--- src/rtl/bsg_adder_multiword_serial.sv ---
// Serial multi-word adder: streams wide operands one width_p chunk per beat, LS chunk first,
// through a carry-select adder while owning the inter-chunk carry chain.
module bsg_adder_multiword_serial #(
  parameter int unsigned width_p = 32,
  parameter int unsigned words_p = 4
) (
  input  logic               clk_i,
  input  logic               reset_n_i,
  input  logic               v_i,
  input  logic [width_p-1:0] a_i,
  input  logic [width_p-1:0] b_i,
  input  logic               c_i,
  output logic               ready_o,
  output logic               v_o,
  output logic [width_p-1:0] sum_o,
  output logic               c_o,
  output logic               last_o,
  input  logic               ready_i
);

  localparam int unsigned CntW = (words_p > 1) ? $clog2(words_p) : 1;
  localparam logic [CntW-1:0] LastCnt = CntW'(words_p - 1);

  logic [CntW-1:0]    cnt_q, cnt_d;
  logic               carry_q, carry_d;
  logic               v_q, v_d;
  logic [width_p-1:0] sum_q, sum_d;
  logic               c_q, c_d;
  logic               last_q, last_d;

  logic               accept;
  logic               cin;
  logic [width_p:0]   r;

  assign ready_o = ~v_q | ready_i;
  assign accept  = v_i & ready_o;
  // The caller's carry-in only enters on the first chunk; later chunks chain internally.
  assign cin     = (cnt_q == '0) ? c_i : carry_q;

  generate
    if (width_p < 2) begin : g_narrow
      assign r = {1'b0, a_i} + {1'b0, b_i} + {{width_p{1'b0}}, cin};
    end else begin : g_csel
      localparam int unsigned LoW = width_p / 2;
      localparam int unsigned HiW = width_p - LoW;

      logic [LoW:0] lo;
      logic [HiW:0] hi0, hi1;

      // Upper half is precomputed for both carry values; the low-half carry picks one.
      assign lo  = {1'b0, a_i[LoW-1:0]} + {1'b0, b_i[LoW-1:0]} + {{LoW{1'b0}}, cin};
      assign hi0 = {1'b0, a_i[width_p-1:LoW]} + {1'b0, b_i[width_p-1:LoW]};
      assign hi1 = hi0 + {{HiW{1'b0}}, 1'b1};
      assign r   = {(lo[LoW] ? hi1 : hi0), lo[LoW-1:0]};
    end
  endgenerate

  always_comb begin
    cnt_d   = cnt_q;
    carry_d = carry_q;
    v_d     = v_q;
    sum_d   = sum_q;
    c_d     = c_q;
    last_d  = last_q;
    if (accept) begin
      sum_d   = r[width_p-1:0];
      c_d     = r[width_p];
      carry_d = r[width_p];
      last_d  = (cnt_q == LastCnt);
      v_d     = 1'b1;
      cnt_d   = (cnt_q == LastCnt) ? '0 : cnt_q + CntW'(1);
    end else if (ready_i) begin
      v_d = 1'b0;
    end
  end

  always_ff @(posedge clk_i or negedge reset_n_i) begin
    if (!reset_n_i) begin
      cnt_q   <= '0;
      carry_q <= 1'b0;
      v_q     <= 1'b0;
      sum_q   <= '0;
      c_q     <= 1'b0;
      last_q  <= 1'b0;
    end else begin
      cnt_q   <= cnt_d;
      carry_q <= carry_d;
      v_q     <= v_d;
      sum_q   <= sum_d;
      c_q     <= c_d;
      last_q  <= last_d;
    end
  end

  assign v_o    = v_q;
  assign sum_o  = sum_q;
  assign c_o    = c_q;
  assign last_o = last_q;

endmodule

--- config.mk ---
export PLATFORM = asap7
export DESIGN_NAME = bsg_adder_multiword_serial
export DESIGN_NICKNAME = d
export VERILOG_FILES = /design/src/rtl/bsg_adder_multiword_serial.sv
export SDC_FILE = /design/constraint.sdc
export NUM_CORES = 1
export LEC_CHECK = 0
export ABC_AREA = 1
export BUFFER_PORTS_ARGS = -buffer_cell BUFx4_ASAP7_75t_R
export CORE_MARGIN = 1.5
export CORE_UTILIZATION = 47
export CORNER = TC
export DETAILED_ROUTE_END_ITERATION = 10
export GPL_TIMING_DRIVEN = 0
export PLACE_DENSITY = 0.71
export SYNTH_ARGS = -nofsm -noshare
export SYNTH_HDL_FRONTEND = slang
export SYNTH_SLANG_ARGS = --single-unit
--- constraint.sdc ---
# times in ps, capacitances in fF
create_clock -name clk_i -period 830 [get_ports clk_i]
set_clock_uncertainty 20 [all_clocks]
set_input_delay 0 -clock clk_i [delete_from_list [all_inputs] [get_ports clk_i]]
set_output_delay 0 -clock clk_i [all_outputs]
set_load 5 [all_outputs]
==> summary.txt, run 1 <==
Status
  – Result of the run: finished clean

Synthesis
  – Top post-synthesis cells by count: 85 x INVx1, 64 x NOR2x1, 55 x NAND2x1
  – Netlist Area Pre-Place: 60.1 sq um
  – Portion of the post-synthesis area used by sequential elements: 23.3%
  – Area share of the largest cell type after synthesis: between 20% and 30%
  – Synth warn: 1
  – Most frequent cell after synthesis: INVx1
  – Primary FF master, synth: DFFASRHQNx1
  – Cell variety after synth: 33
  – Largest family of logic cells by synthesized area: simple AND/OR/NAND/NOR gates
  – Xor and xnor fraction of the mapped netlist area: 15.0%
  – Leading post-synthesis cells by cell area: DFFASRHQNx1 23%, XOR2x2 10%, NOR2x1 9.3%
  – Mean instance size in the synthesized netlist: 0.117 sq um
  – Synthesized netlist cell count: 512
  – Flip-flop and latch count after synthesis: 37
  – Top cell type by total area after synthesis: DFFASRHQNx1
  – Fraction of registers with async set or reset after synthesis: 100%
  – Synthesized-area fraction occupied by and/or/nand/nor cells: between 20 and 30%
  – Complex-gate fraction of the synthesized area: 23.1%
  – Adder-cell share of the synthesized area: 1.24%

Drt
  – Number of design-rule violations left by the first detailed-router iteration: 45
  – M2 wire length: 446 microns
  – DR WL M4: 78 microns
  – Mean number of vias per cell: 5.74
  – First-pass iteration count of the detailed router: 2
  – Post-Route WL: 1170 microns
  – Number of remaining DRC errors: 0
  – M3 layer wire length in the routed design: 598 microns
  – WL/cell: between 1.5 and 2 microns
  – Total via count in the routed design: 4431
  – Post-detailed-route count of antenna-violating nets: 0

Critical path
  – Required arrival time at the worst endpoint: between 800 and 900 ps
  – Critical Path Start Type: flip-flop
  – Endpoint kind of the worst setup timing path: flip-flop
  – Worst EP arrival: 506 ps
  – Maximum fanout along the worst path: 7
  – Worst reg-to-reg path cell count: 13
  – Worst reg2reg setup slack: 343 ps
  – Critical path class: flip-flop to flip-flop

Floorplanning
  – Die area: 205 sq um
  – Chip height: around 14 microns
  – Count of pins on the block boundary: 105
  – FP Rows: 41
  – Core ar.: roughly 120 sq um
  – Starting Density: approximately 48%
  – Die extent in x: 14.3 microns

Flow run
  – Number of max-capacitance violations reported: 0

Place
  – Gp weighted congestion: 0.523
  – Post-detailed-placement cell area: 74.6 sq um
  – Number of buffer cells added on primary ports: 104
  – Final HPWL DP: 1010 microns
  – # placed instances: around 730

Clocking
  – Clock latency on the worst-skew pair: between 50 and 60 ps
  – Clock buffers created by TritonCTS: 5
  – CTS tree: done
  – Number of buffers on the longest clock path: 2
  – CTS H-Tree Depth: 2
  – Post-CTS Repair Setup Buffers: 0
  – Number of clock sinks: 37
  – Clock transition time at the flip-flop clock pins of the worst setup and hold paths: 21 ps
  – CTS Root Cell: BUFx4

Timing
  – Max transition margin: 46.9%
  – Summed negative setup slack over all endpoints: 0 ps
  – Final setup violating endpoints: 0
  – Final-report max-slew violation count: 0
  – Minimum period implied by the final worst setup slack: 487 ps
  – Measured slew at the worst slew-check pin: 170 ps
  – Final Cycle Share: 58.6%
  – Achievable clock frequency: 2060 MHz
  – RSZ-0062 raised after global routing: no
  – Final count of hold timing violations: 0

Layout
  – Finished Layout Cells: about 770
  – Final design area excluding fillers: ~78 sq um
  – Fraction of final layout cells with drive strength greater than 1: 39.4%
  – P&R area growth vs syn: 29.3%
  – Number of fillers in the final layout: 740
  – Fin util: between 60% and 70%
  – Antenna diode count: 0
  – Post-layout net count: ~760

Power
  – Leak: 0.0551 uW
  – Power per standard cell area: 3530 nW/um^2
  – Post-layout total power: roughly 270 uW
  – Peak ir drop on the vdd network: 0.00226 V

Global routing
  – Maximum number of pins on one net before global-route repair: 38
  – Number of global-route vias before repair: 4456
  – First-pass GRT wire length: 2020 microns
  – Overflow left after global routing: 0
  – Aggregate global-route resource usage: between 7 and 8%

Worst hold path
  – Hold Path Class: primary input to asynchronous set/reset pin
final timing paths:
check | start | to
max reg2reg | cnt_q[1] | sum_o[27]
min | reset_n_i | sum_o[5]
min reg2reg | sum_o[26] | sum_o[26]
max in group asynchronous | reset_n_i | sum_o[15]
min in group clk_i | b_i[1] | sum_o[2]
max | cnt_q[1] | sum_o[27]
sequential cells by signal, indices dropped and copies added (netlist names):
name,count
sum_o,32
cnt_q,2
c_o,1
last_o,1
v_o,1
power by group:
part           internal [uW]  total [uW]  switching, uW  leakage (uW)
combinational           78.7         168           89.5        0.0478
sequential              63.8        72.9           9.14       0.00641
clock                   16.1        32.7           16.6      0.000904
total                    159         274            115        0.0551
cell families after synthesis:
| kind of cell | Yosys count |
|---|---|
| AOI/OAI and AO/OA | 129 |
| xor gates and xnor gates | 56 |
| adders and majority gates | 4 |
| buffers and inverters | 98 |
| DFF | 37 |
| other | 1 |
| and+or+nand+nor | 187 |
layout make-up:
class                           instances  area [sq um]  share of cell area [%]
Buffer                                  6         0.452                   0.582
Clock buffer                            7         0.758                   0.976
Inverter                               92          4.16                    5.35
Multi-Input combinational cell        376          41.4                    53.3
Sequential cell                        37          14.0                    18.1
Tap cell                               82          2.39                    3.08
Tie cell                               37          1.62                    2.08
Timing Repair Buffer                  135          12.9                    16.6
timing repair:
item | in CTS | in global routing
hold buffers | 31 | 0
endpoints found under the hold margin | 45 | 0
gates resized for setup | 0 | 0
critical path, stage by stage, from the launching register on:
cell and delay, ps:
DFFASRHQNx1 79, AND3x1 25, AO21x1 26, FAx1 22, INVx1 22, FAx1 33, OA21x2 36, OAI21x1 18
AOI21x1 40, INVx2 37, NAND3x1 31, NOR2x1 22, XOR2x2 36, AO21x2 19
layer usage:
| layer | GRT usage, % | vias up | part of all wire, % |
|---|---|---|---|
| M7 | 0 | - | 0 |
| M6 | 0 | 0 | 0 |
| M5 | 2.07 | 0 | 4.1 |
| M4 | 2.05 | 51 | 6.7 |
| M3 | 15.7 | 176 | 51 |
| M2 | 15.2 | 2300 | 38 |
| M1 | - | 1904 | - |
stage by stage:
step | setup slack (ps) | hold WS (ps)
5_1_grt | 327 | 2.08
2_1_floorplan | 383 | -41.2
3_3_place_gp | 347 | 1.11
4_1_cts | 341 | 1.85
3_5_place_dp | 344 | 1.38
6_report | 343 | 1.77
cell usage in the layout, fill, tap and decap left out, types with 2 or more instances in the layout:
| cell type | Yosys | routed |
|---|---|---|
| AND2x2 | 38 | 38 |
| AO21x2 | 2 | 2 |
| NOR2x1 | 64 | 64 |
| TIEHIx1 | 1 | 37 |
| BUFx2 | 5 | 37 |
| AND3x1 | 6 | 6 |
| AO21x1 | 44 | 44 |
| FAx1 | 3 | 3 |
| AOI21x1 | 36 | 36 |
| OR2x2 | 4 | 4 |
| DFFASRHQNx1 | 37 | 37 |
| OR3x1 | 3 | 3 |
| INVx1 | 85 | 85 |
| OA21x2 | 11 | 11 |
| NAND2x1 | 55 | 55 |
| INVx2 | 6 | 6 |
| NOR3x1 | 4 | 4 |
| OAI21x1 | 29 | 29 |
| BUFx4 | 0 | 109 |
| NAND3x1 | 7 | 7 |
| NOR2x2 | 3 | 3 |
| OAI22x1 | 4 | 4 |
| XOR2x2 | 38 | 38 |
| XNOR2x2 | 17 | 17 |
(Power assumes the default switching activity.)
==> inputs of run 2 (changes only) <==
--- a/config.mk
+++ b/config.mk
@@ -12,7 +12,7 @@
 export CORNER = TC
 export DETAILED_ROUTE_END_ITERATION = 10
 export GPL_TIMING_DRIVEN = 0
-export PLACE_DENSITY = 0.71
+export PLACE_DENSITY = 0.73
 export SYNTH_ARGS = -nofsm -noshare
 export SYNTH_HDL_FRONTEND = slang
 export SYNTH_SLANG_ARGS = --single-unit
==> constraint.sdc (replaced) <==
# times in ps, capacitances in fF
create_clock -name clk_i -period 400 [get_ports clk_i]
set_clock_uncertainty 20 [all_clocks]
set_input_delay 0 -clock clk_i [delete_from_list [all_inputs] [get_ports clk_i]]
set_output_delay 0 -clock clk_i [all_outputs]
set_load 5 [all_outputs]
==> run 2 against run 1 <==
Net effect:
- critical path type unchanged
- count of clock-buffer cells in the layout rose by 1
- setup slack got worse by 370 ps
- the flow now finishes with violations (hold timing, setup timing)
- utilization rose by 2.4 points
- register-to-register slack got worse by 370 ps
==> summary.txt, run 2 (synthesis gave the netlist of run 1 again) <==
Clocking
  – Clock latency on the worst-skew pair: 56 ps (about the same)
  – Clock transition time at the flip-flop clock pins of the worst setup and hold paths: 23 ps (+2 ps)
  – Clock buffers created by TritonCTS: 5 (unchanged)
  – CTS Root Cell: BUFx4
  – Number of buffers on the longest clock path: 2 (unchanged)
  – Number of clock sinks: 37 (unchanged)
  – CTS tree: done
  – CTS H-Tree Depth: 2 (unchanged)

Drt
  – Post-Route WL: 1210 microns (+3.7%)
  – WL/cell: 1.53 microns (+1.1%)
  – Post-detailed-route count of antenna-violating nets: 0 (unchanged)
  – Number of design-rule violations left by the first detailed-router iteration: 63 (+40%)
  – Mean number of vias per cell: 5.91 (+2.9%)
  – Number of remaining DRC errors: 0 (unchanged)
  – First-pass iteration count of the detailed router: 2 (unchanged)
  – Total via count in the routed design: 4678 (+5.6%)

Layout
  – Number of fillers in the final layout: 733 (-0.95%)
  – Post-layout net count: 781 (+2.5%)
  – Finished Layout Cells: 792 (+2.6%)
  – Final design area excluding fillers: 80.7 sq um (+3.9%)
  – Commonest non-fill, non-tap cells in the layout: 109 x BUFx4, 84 x INVx1, 63 x NOR2x1, 52 x NAND2x1, 43 x AO21x1
  – Commonest non-fill, non-tap cell in the layout: BUFx4
  – Antenna diode count: 0 (unchanged)
  – Fraction of final layout cells with drive strength greater than 1: 42.5% (+3.1 points)
  – P&R area growth vs syn: 34.3%
  – Max FFs per register: 32 (unchanged)

Critical path
  – Maximum fanout along the worst path: 4 (-3)
  – Reg-to-reg critical path endpoint: sum_o[24]
  – Critical path class: flip-flop to flip-flop
  – Worst reg-to-reg path cell count: 13 (unchanged)
  – Worst EP arrival: 445 ps (-61 ps)
  – Launching point of the worst reg2reg path: cnt_q[0]
  – Critical Path Start Type: flip-flop
  – Required arrival time at the worst endpoint: 422 ps (-427 ps)
  – Endpoint kind of the worst setup timing path: flip-flop
  – Worst reg2reg setup slack: -23 ps (-366 ps)

Timing
  – RSZ-0062 raised after global routing: yes
  – Final setup violating endpoints: 18 (+18)
  – Measured slew at the worst slew-check pin: 175 ps (+4.96 ps)
  – Achievable clock frequency: 2370 MHz (+15%)
  – Final-report max-slew violation count: 0 (unchanged)
  – Worst hold margin: -2.03 ps (-3.80 ps)
  – Final count of hold timing violations: 2 (+2)
  – Final setup slack of the worst path: -22.7 ps (-366 ps)
  – Max transition margin: 45.4% (-1.5 points)
  – Final Cycle Share: 106% (+47 points)
  – Summed negative setup slack over all endpoints: -234 ps (-234 ps)
  – Minimum period implied by the final worst setup slack: 423 ps (-63.9 ps)

Floorplanning
  – Core ar.: 125 sq um (unchanged)
  – Die extent in x: 14.3 microns (unchanged)
  – Starting Density: 48.1% (unchanged)
  – FP Rows: 41 (unchanged)
  – Die area: 205 sq um (unchanged)
  – Chip height: 14.3 microns (unchanged)
  – Count of pins on the block boundary: 105 (unchanged)

Place
  – # placed instances: 734 (unchanged)
  – Final HPWL DP: 1010 microns (-0.15%)
  – Number of buffer cells added on primary ports: 104 (unchanged)
  – Post-detailed-placement cell area: 74.6 sq um (unchanged)
  – Gp weighted congestion: 0.519 (-0.82%)

Global routing
  – Number of global-route vias before repair: 4613 (+3.5%)
  – Overflow left after global routing: 0 (unchanged)
  – Aggregate global-route resource usage: 7.38% (+0.16 points)
  – Maximum number of pins on one net before global-route repair: 38 (unchanged)
  – First-pass GRT wire length: 2060 microns (+1.8%)

Flow run
  – Number of max-capacitance violations reported: 0 (unchanged)

Status
  – Violations in the final reports: hold timing, setup timing
  – Result of the run: complete, but fails checks

Worst hold path
  – Hold Path Class: primary input to asynchronous set/reset pin

Power
  – Peak ir drop on the vdd network: 0.00575 V (+150%)
  – Leak: 0.0590 uW (+7.2%)
  – Power per standard cell area: 7460 nW/um^2 (+110%)
## run 2: critical path, cell delays in order, from the launching register on
cell and delay (ps):
DFFASRHQNx1 70, AND3x1 24, AO21x1 25, FAx1 22, INVx1 21, FAx1 33, OA21x2 34, OAI21x1 14
AOI21x1 28, BUFx6f 26, NOR3x2 19, BUFx6f 25, XNOR2x2 28, AO21x1 17
## run 2: report_power, final
group / internal [uW] / total, uW / switching, uW
clock: 45.9 / 83.2 / 37.3
sequential: 132 / 150 / 17.8
combinational: 175 / 369 / 194
## run 2: area by class of cell
type / instances / area, sq um / share of cell area [%]
inverter: 92 / 4.18 / 5.19
timing repair buffer: 154 / 14.9 / 18.4
buffer: 6 / 0.452 / 0.560
multi-input combinational: 376 / 42.2 / 52.3
sequential: 37 / 14.0 / 17.4
tap: 82 / 2.39 / 2.96
tie: 37 / 1.62 / 2.01
clock buffer: 8 / 0.991 / 1.23
## run 2: worst max-delay path by stage
stage                         from        end  slack, ps
final                     cnt_q[0]  sum_o[24]        -23
after global routing      cnt_q[0]  sum_o[28]        -37
after CTS                 cnt_q[0]  sum_o[28]        -26
after detailed placement  cnt_q[1]  sum_o[30]        -83
after global placement    cnt_q[1]  sum_o[31]        -81
after floorplan           cnt_q[1]  sum_o[27]        -47
## run 2: per-stage QoR
step / util, % / setup slack, ps / total power, uW / hold WS, ps
global placement: 59.8 / -81.3 / 492 / 0.685
detailed placement: 59.8 / -83.3 / 495 / 1.28
CTS: 64.1 / -25.5 / 602 / 0.710
finish: 64.6 / -22.7 / 602 / -2.03
floorplan: - / -46.7 / 406 / -41.2
global route: 64.6 / -37.3 / 625 / 0.637
## run 2: routing by layer
layer | vias to the layer above | global-route usage [%] | wire (microns)
M7 | - | 0 | 0
M6 | 0 | 0 | 0
M5 | 0 | 2.18 | 52
M4 | 52 | 2.11 | 87
M3 | 200 | 15.8 | 616
M2 | 2485 | 15.7 | 457
M1 | 1941 | - | -
## run 2: repair_timing
item                                    4_1_cts  5_1_grt
resized for setup                            12        4
hold buffers                                 31        0
pin swaps                                    23       13
setup buffers                                16        3
endpoints found under the setup margin       20       24
endpoints found under the hold margin        45        0
==> inputs of run 3 (changes only) <==
--- a/config.mk
+++ b/config.mk
@@ -10,9 +10,11 @@
 export CORE_MARGIN = 1.5
 export CORE_UTILIZATION = 47
 export CORNER = TC
+export CTS_CLUSTER_DIAMETER = 20
 export DETAILED_ROUTE_END_ITERATION = 10
 export GPL_TIMING_DRIVEN = 0
-export PLACE_DENSITY = 0.73
+export PLACE_DENSITY = 0.71
+export SLEW_MARGIN = 20
 export SYNTH_ARGS = -nofsm -noshare
 export SYNTH_HDL_FRONTEND = slang
 export SYNTH_SLANG_ARGS = --single-unit
==> constraint.sdc (replaced) <==
# times in ps, capacitances in fF
create_clock -name clk_i -period 500 [get_ports clk_i]
set_clock_uncertainty 20 [all_clocks]
set_input_delay 0 -clock clk_i [delete_from_list [all_inputs] [get_ports clk_i]]
set_output_delay 0 -clock clk_i [all_outputs]
set_load 5 [all_outputs]
==> run 3 against run 2 <==
Net effect:
- setup slack better by 43 ps
- power decreased by 24%
- largest power group unchanged
- wire length shrank 3.5%
- non-clock buffer count shrank 19
- utilization decreased by 2.4 points
- clock power fell by 35%
- first-iteration DRC count down 29%
- hold slack gained 3.8 ps
- sequential power decreased by 19%
- the flow now finishes without violations
- register-to-register slack improved by 43 ps
- global-route usage decreased by 0.16 points
- largest cell class unchanged
==> summary.txt, run 3 (synthesis gave the netlist of run 1 again) <==
Clocking
  – Number of clock sinks: 37 (unchanged)
  – Clock latency on the worst-skew pair: 55 ps (about the same)
  – Clock transition time at the flip-flop clock pins of the worst setup and hold paths: 21 ps (-2 ps)
  – Number of buffers on the longest clock path: 2 (unchanged)
  – CTS tree: done
  – CTS Root Cell: BUFx4
  – Clock buffers created by TritonCTS: 5 (unchanged)
  – CTS H-Tree Depth: 2 (unchanged)

Global routing
  – Aggregate global-route resource usage: 7.22% (-0.16 points)
  – First-pass GRT wire length: 2020 microns (-1.8%)
  – Maximum number of pins on one net before global-route repair: 38 (unchanged)
  – Overflow left after global routing: 0 (unchanged)
  – Number of global-route vias before repair: 4456 (-3.4%)

Layout
  – Max FFs per register: 32 (unchanged)
  – Fin util: 62.2% (-2.4 points)
  – Antenna diode count: 0 (unchanged)
  – P&R area growth vs syn: 29.3%
  – Commonest non-fill, non-tap cells in the layout: 109 x BUFx4, 85 x INVx1, 64 x NOR2x1, 55 x NAND2x1, 44 x AO21x1
  – Fraction of final layout cells with drive strength greater than 1: 39.4% (-3.1 points)
  – Commonest non-fill, non-tap cell in the layout: BUFx4
  – Post-layout net count: 762 (-2.4%)

Power
  – Net Switching: 191 uW (-23%)
  – Combinational group share of total power: 61.4% (about the same)
  – Switch share: 42.1% (+0.72 points)
  – Total internal power: 263 uW (-25%)
  – Peak ir drop on the vdd network: 0.00376 V (-35%)
  – Sequential group share of total power: 26.6% (+1.7 points)
  – Power per standard cell area: 5850 nW/um^2 (-22%)
  – Part of the power in the clock network: 11.9% (-1.9 points)
  – Leak: 0.0551 uW (-6.6%)

Status
  – Result of the run: finished clean

Drt
  – WL/cell: 1.52 microns (-1.0%)
  – Post-detailed-route count of antenna-violating nets: 0 (unchanged)
  – M2 wire length: 446 microns (-2.4%)
  – DR WL M4: 78 microns (-10%)
  – Post-Route WL: 1170 microns (-3.5%)
  – Mean number of vias per cell: 5.74 (-2.8%)
  – Total via count in the routed design: 4431 (-5.3%)
  – M3 layer wire length in the routed design: 598 microns (-2.9%)
  – First-pass iteration count of the detailed router: 2 (unchanged)
  – Number of remaining DRC errors: 0 (unchanged)
  – Number of design-rule violations left by the first detailed-router iteration: 45 (-29%)

Place
  – Final HPWL DP: 1010 microns (+0.15%)
  – Gp weighted congestion: 0.523 (+0.83%)
  – Number of buffer cells added on primary ports: 104 (unchanged)

Critical path
  – Required arrival time at the worst endpoint: 519 ps (+97 ps)
  – Critical Path Start Type: flip-flop
  – Worst EP arrival: 499 ps (+55 ps)
  – Maximum fanout along the worst path: 7 (+3)
  – Critical path class: flip-flop to flip-flop
  – Endpoint kind of the worst setup timing path: flip-flop

Worst hold path
  – Hold Path Class: primary input to asynchronous set/reset pin

Timing
  – Minimum period implied by the final worst setup slack: 480 ps (+57.5 ps)
  – Summed negative setup slack over all endpoints: 0 ps (+234 ps)
  – Max transition margin: 46.9% (+1.5 points)
  – Measured slew at the worst slew-check pin: 170 ps (-4.96 ps)
  – Final count of hold timing violations: 0 (-2)
  – Final Cycle Share: 96.0% (-9.6 points)
  – Achievable clock frequency: 2080 MHz (-12%)
  – Worst hold margin: 1.77 ps (+3.80 ps)
  – RSZ-0062 raised after global routing: no
  – Final-report max-slew violation count: 0 (unchanged)
  – Final setup violating endpoints: 0 (-18)

Floorplanning
  – FP Rows: 41 (unchanged)
  – Chip height: 14.3 microns (unchanged)
  – Count of pins on the block boundary: 105 (unchanged)
  – Core ar.: 125 sq um (unchanged)
  – Die extent in x: 14.3 microns (unchanged)
  – Starting Density: 48.1% (unchanged)
  – Die area: 205 sq um (unchanged)

Flow run
  – Number of max-capacitance violations reported: 0 (unchanged)
==> run 3: path summary, 6_finish.rpt <==
path	end	depth (start not counted)	slack, ps	start
worst min register to register	sum_o[26]	1	36	sum_o[26]
max in group asynchronous	sum_o[15]	4	417	reset_n_i
worst max register to register	sum_o[27]	13	20	cnt_q[1]
worst max-delay path	sum_o[27]	13	20	cnt_q[1]
worst min-delay path	sum_o[5]	4	2	reset_n_i
min in group clk_i	sum_o[2]	4	3	b_i[1]
==> run 3: timing repair <==
| action | in CTS | in global routing |
|---|---|---|
| endpoints found under the hold margin | 45 | 0 |
| setup endpoints to repair | 0 | 2 |
| setup buffers | 0 | 0 |
| hold buffers | 31 | 0 |
| resized for setup | 0 | 1 |
==> run 3: critical path: stages (launching register included) <==
cell and delay, ps:
DFFASRHQNx1 79, AND3x1 25, AO21x1 26, FAx1 22
INVx1 22, FAx1 33, OA21x2 36, OAI21x1 18
AOI21x1 42, INVx3 31, NAND3x1 29, NOR2x1 22
XOR2x2 36, AO21x2 19
==> run 3: layout make-up <==
class / count / area (sq um)
Inverter: 92 / 4.17
Timing Repair Buffer: 135 / 12.9
Buffer: 6 / 0.452
Sequential cell: 37 / 14.0
Clock buffer: 7 / 0.758
Tap cell: 82 / 2.39
Multi-Input combinational cell: 376 / 41.4
Fill cell: 741 / 47.3
Tie cell: 37 / 1.62
==> run 3: power by group through the flow <==
| stage | registers, uW | logic [uW] | clock network (uW) |
|---|---|---|---|
| 2_1_floorplan | 121 | 204 | 0 |
| 3_3_place_gp | 123 | 271 | 0 |
| 3_5_place_dp | 123 | 273 | 0 |
| 4_1_cts | 121 | 281 | 55.4 |
| 5_1_grt | 123 | 293 | 57.8 |
| 6_report | 121 | 279 | 54.3 |
==> run 3: metrics by stage <==
step,cells,setup WS (ps),total power (uW),instance area (sq um)
after detailed placement,734,13.9,396,74.6
after global placement,734,17.1,394,74.6
final,772,19.9,455,77.7
after CTS,772,11.2,458,77.7
after floorplan,548,52.9,325,61.6
after global routing,772,3.93,473,77.7
==> run 3: layer usage <==
metal  global-route usage (%)  vias to the layer above  share of wire (%)
M7                          0                        -                  0
M6                          0                        0                  0
M5                       2.07                        0                4.1
M4                       2.05                       51                6.7
M3                       15.7                      176                 51
M2                       15.2                     2300                 38
M1                          -                     1904                  -
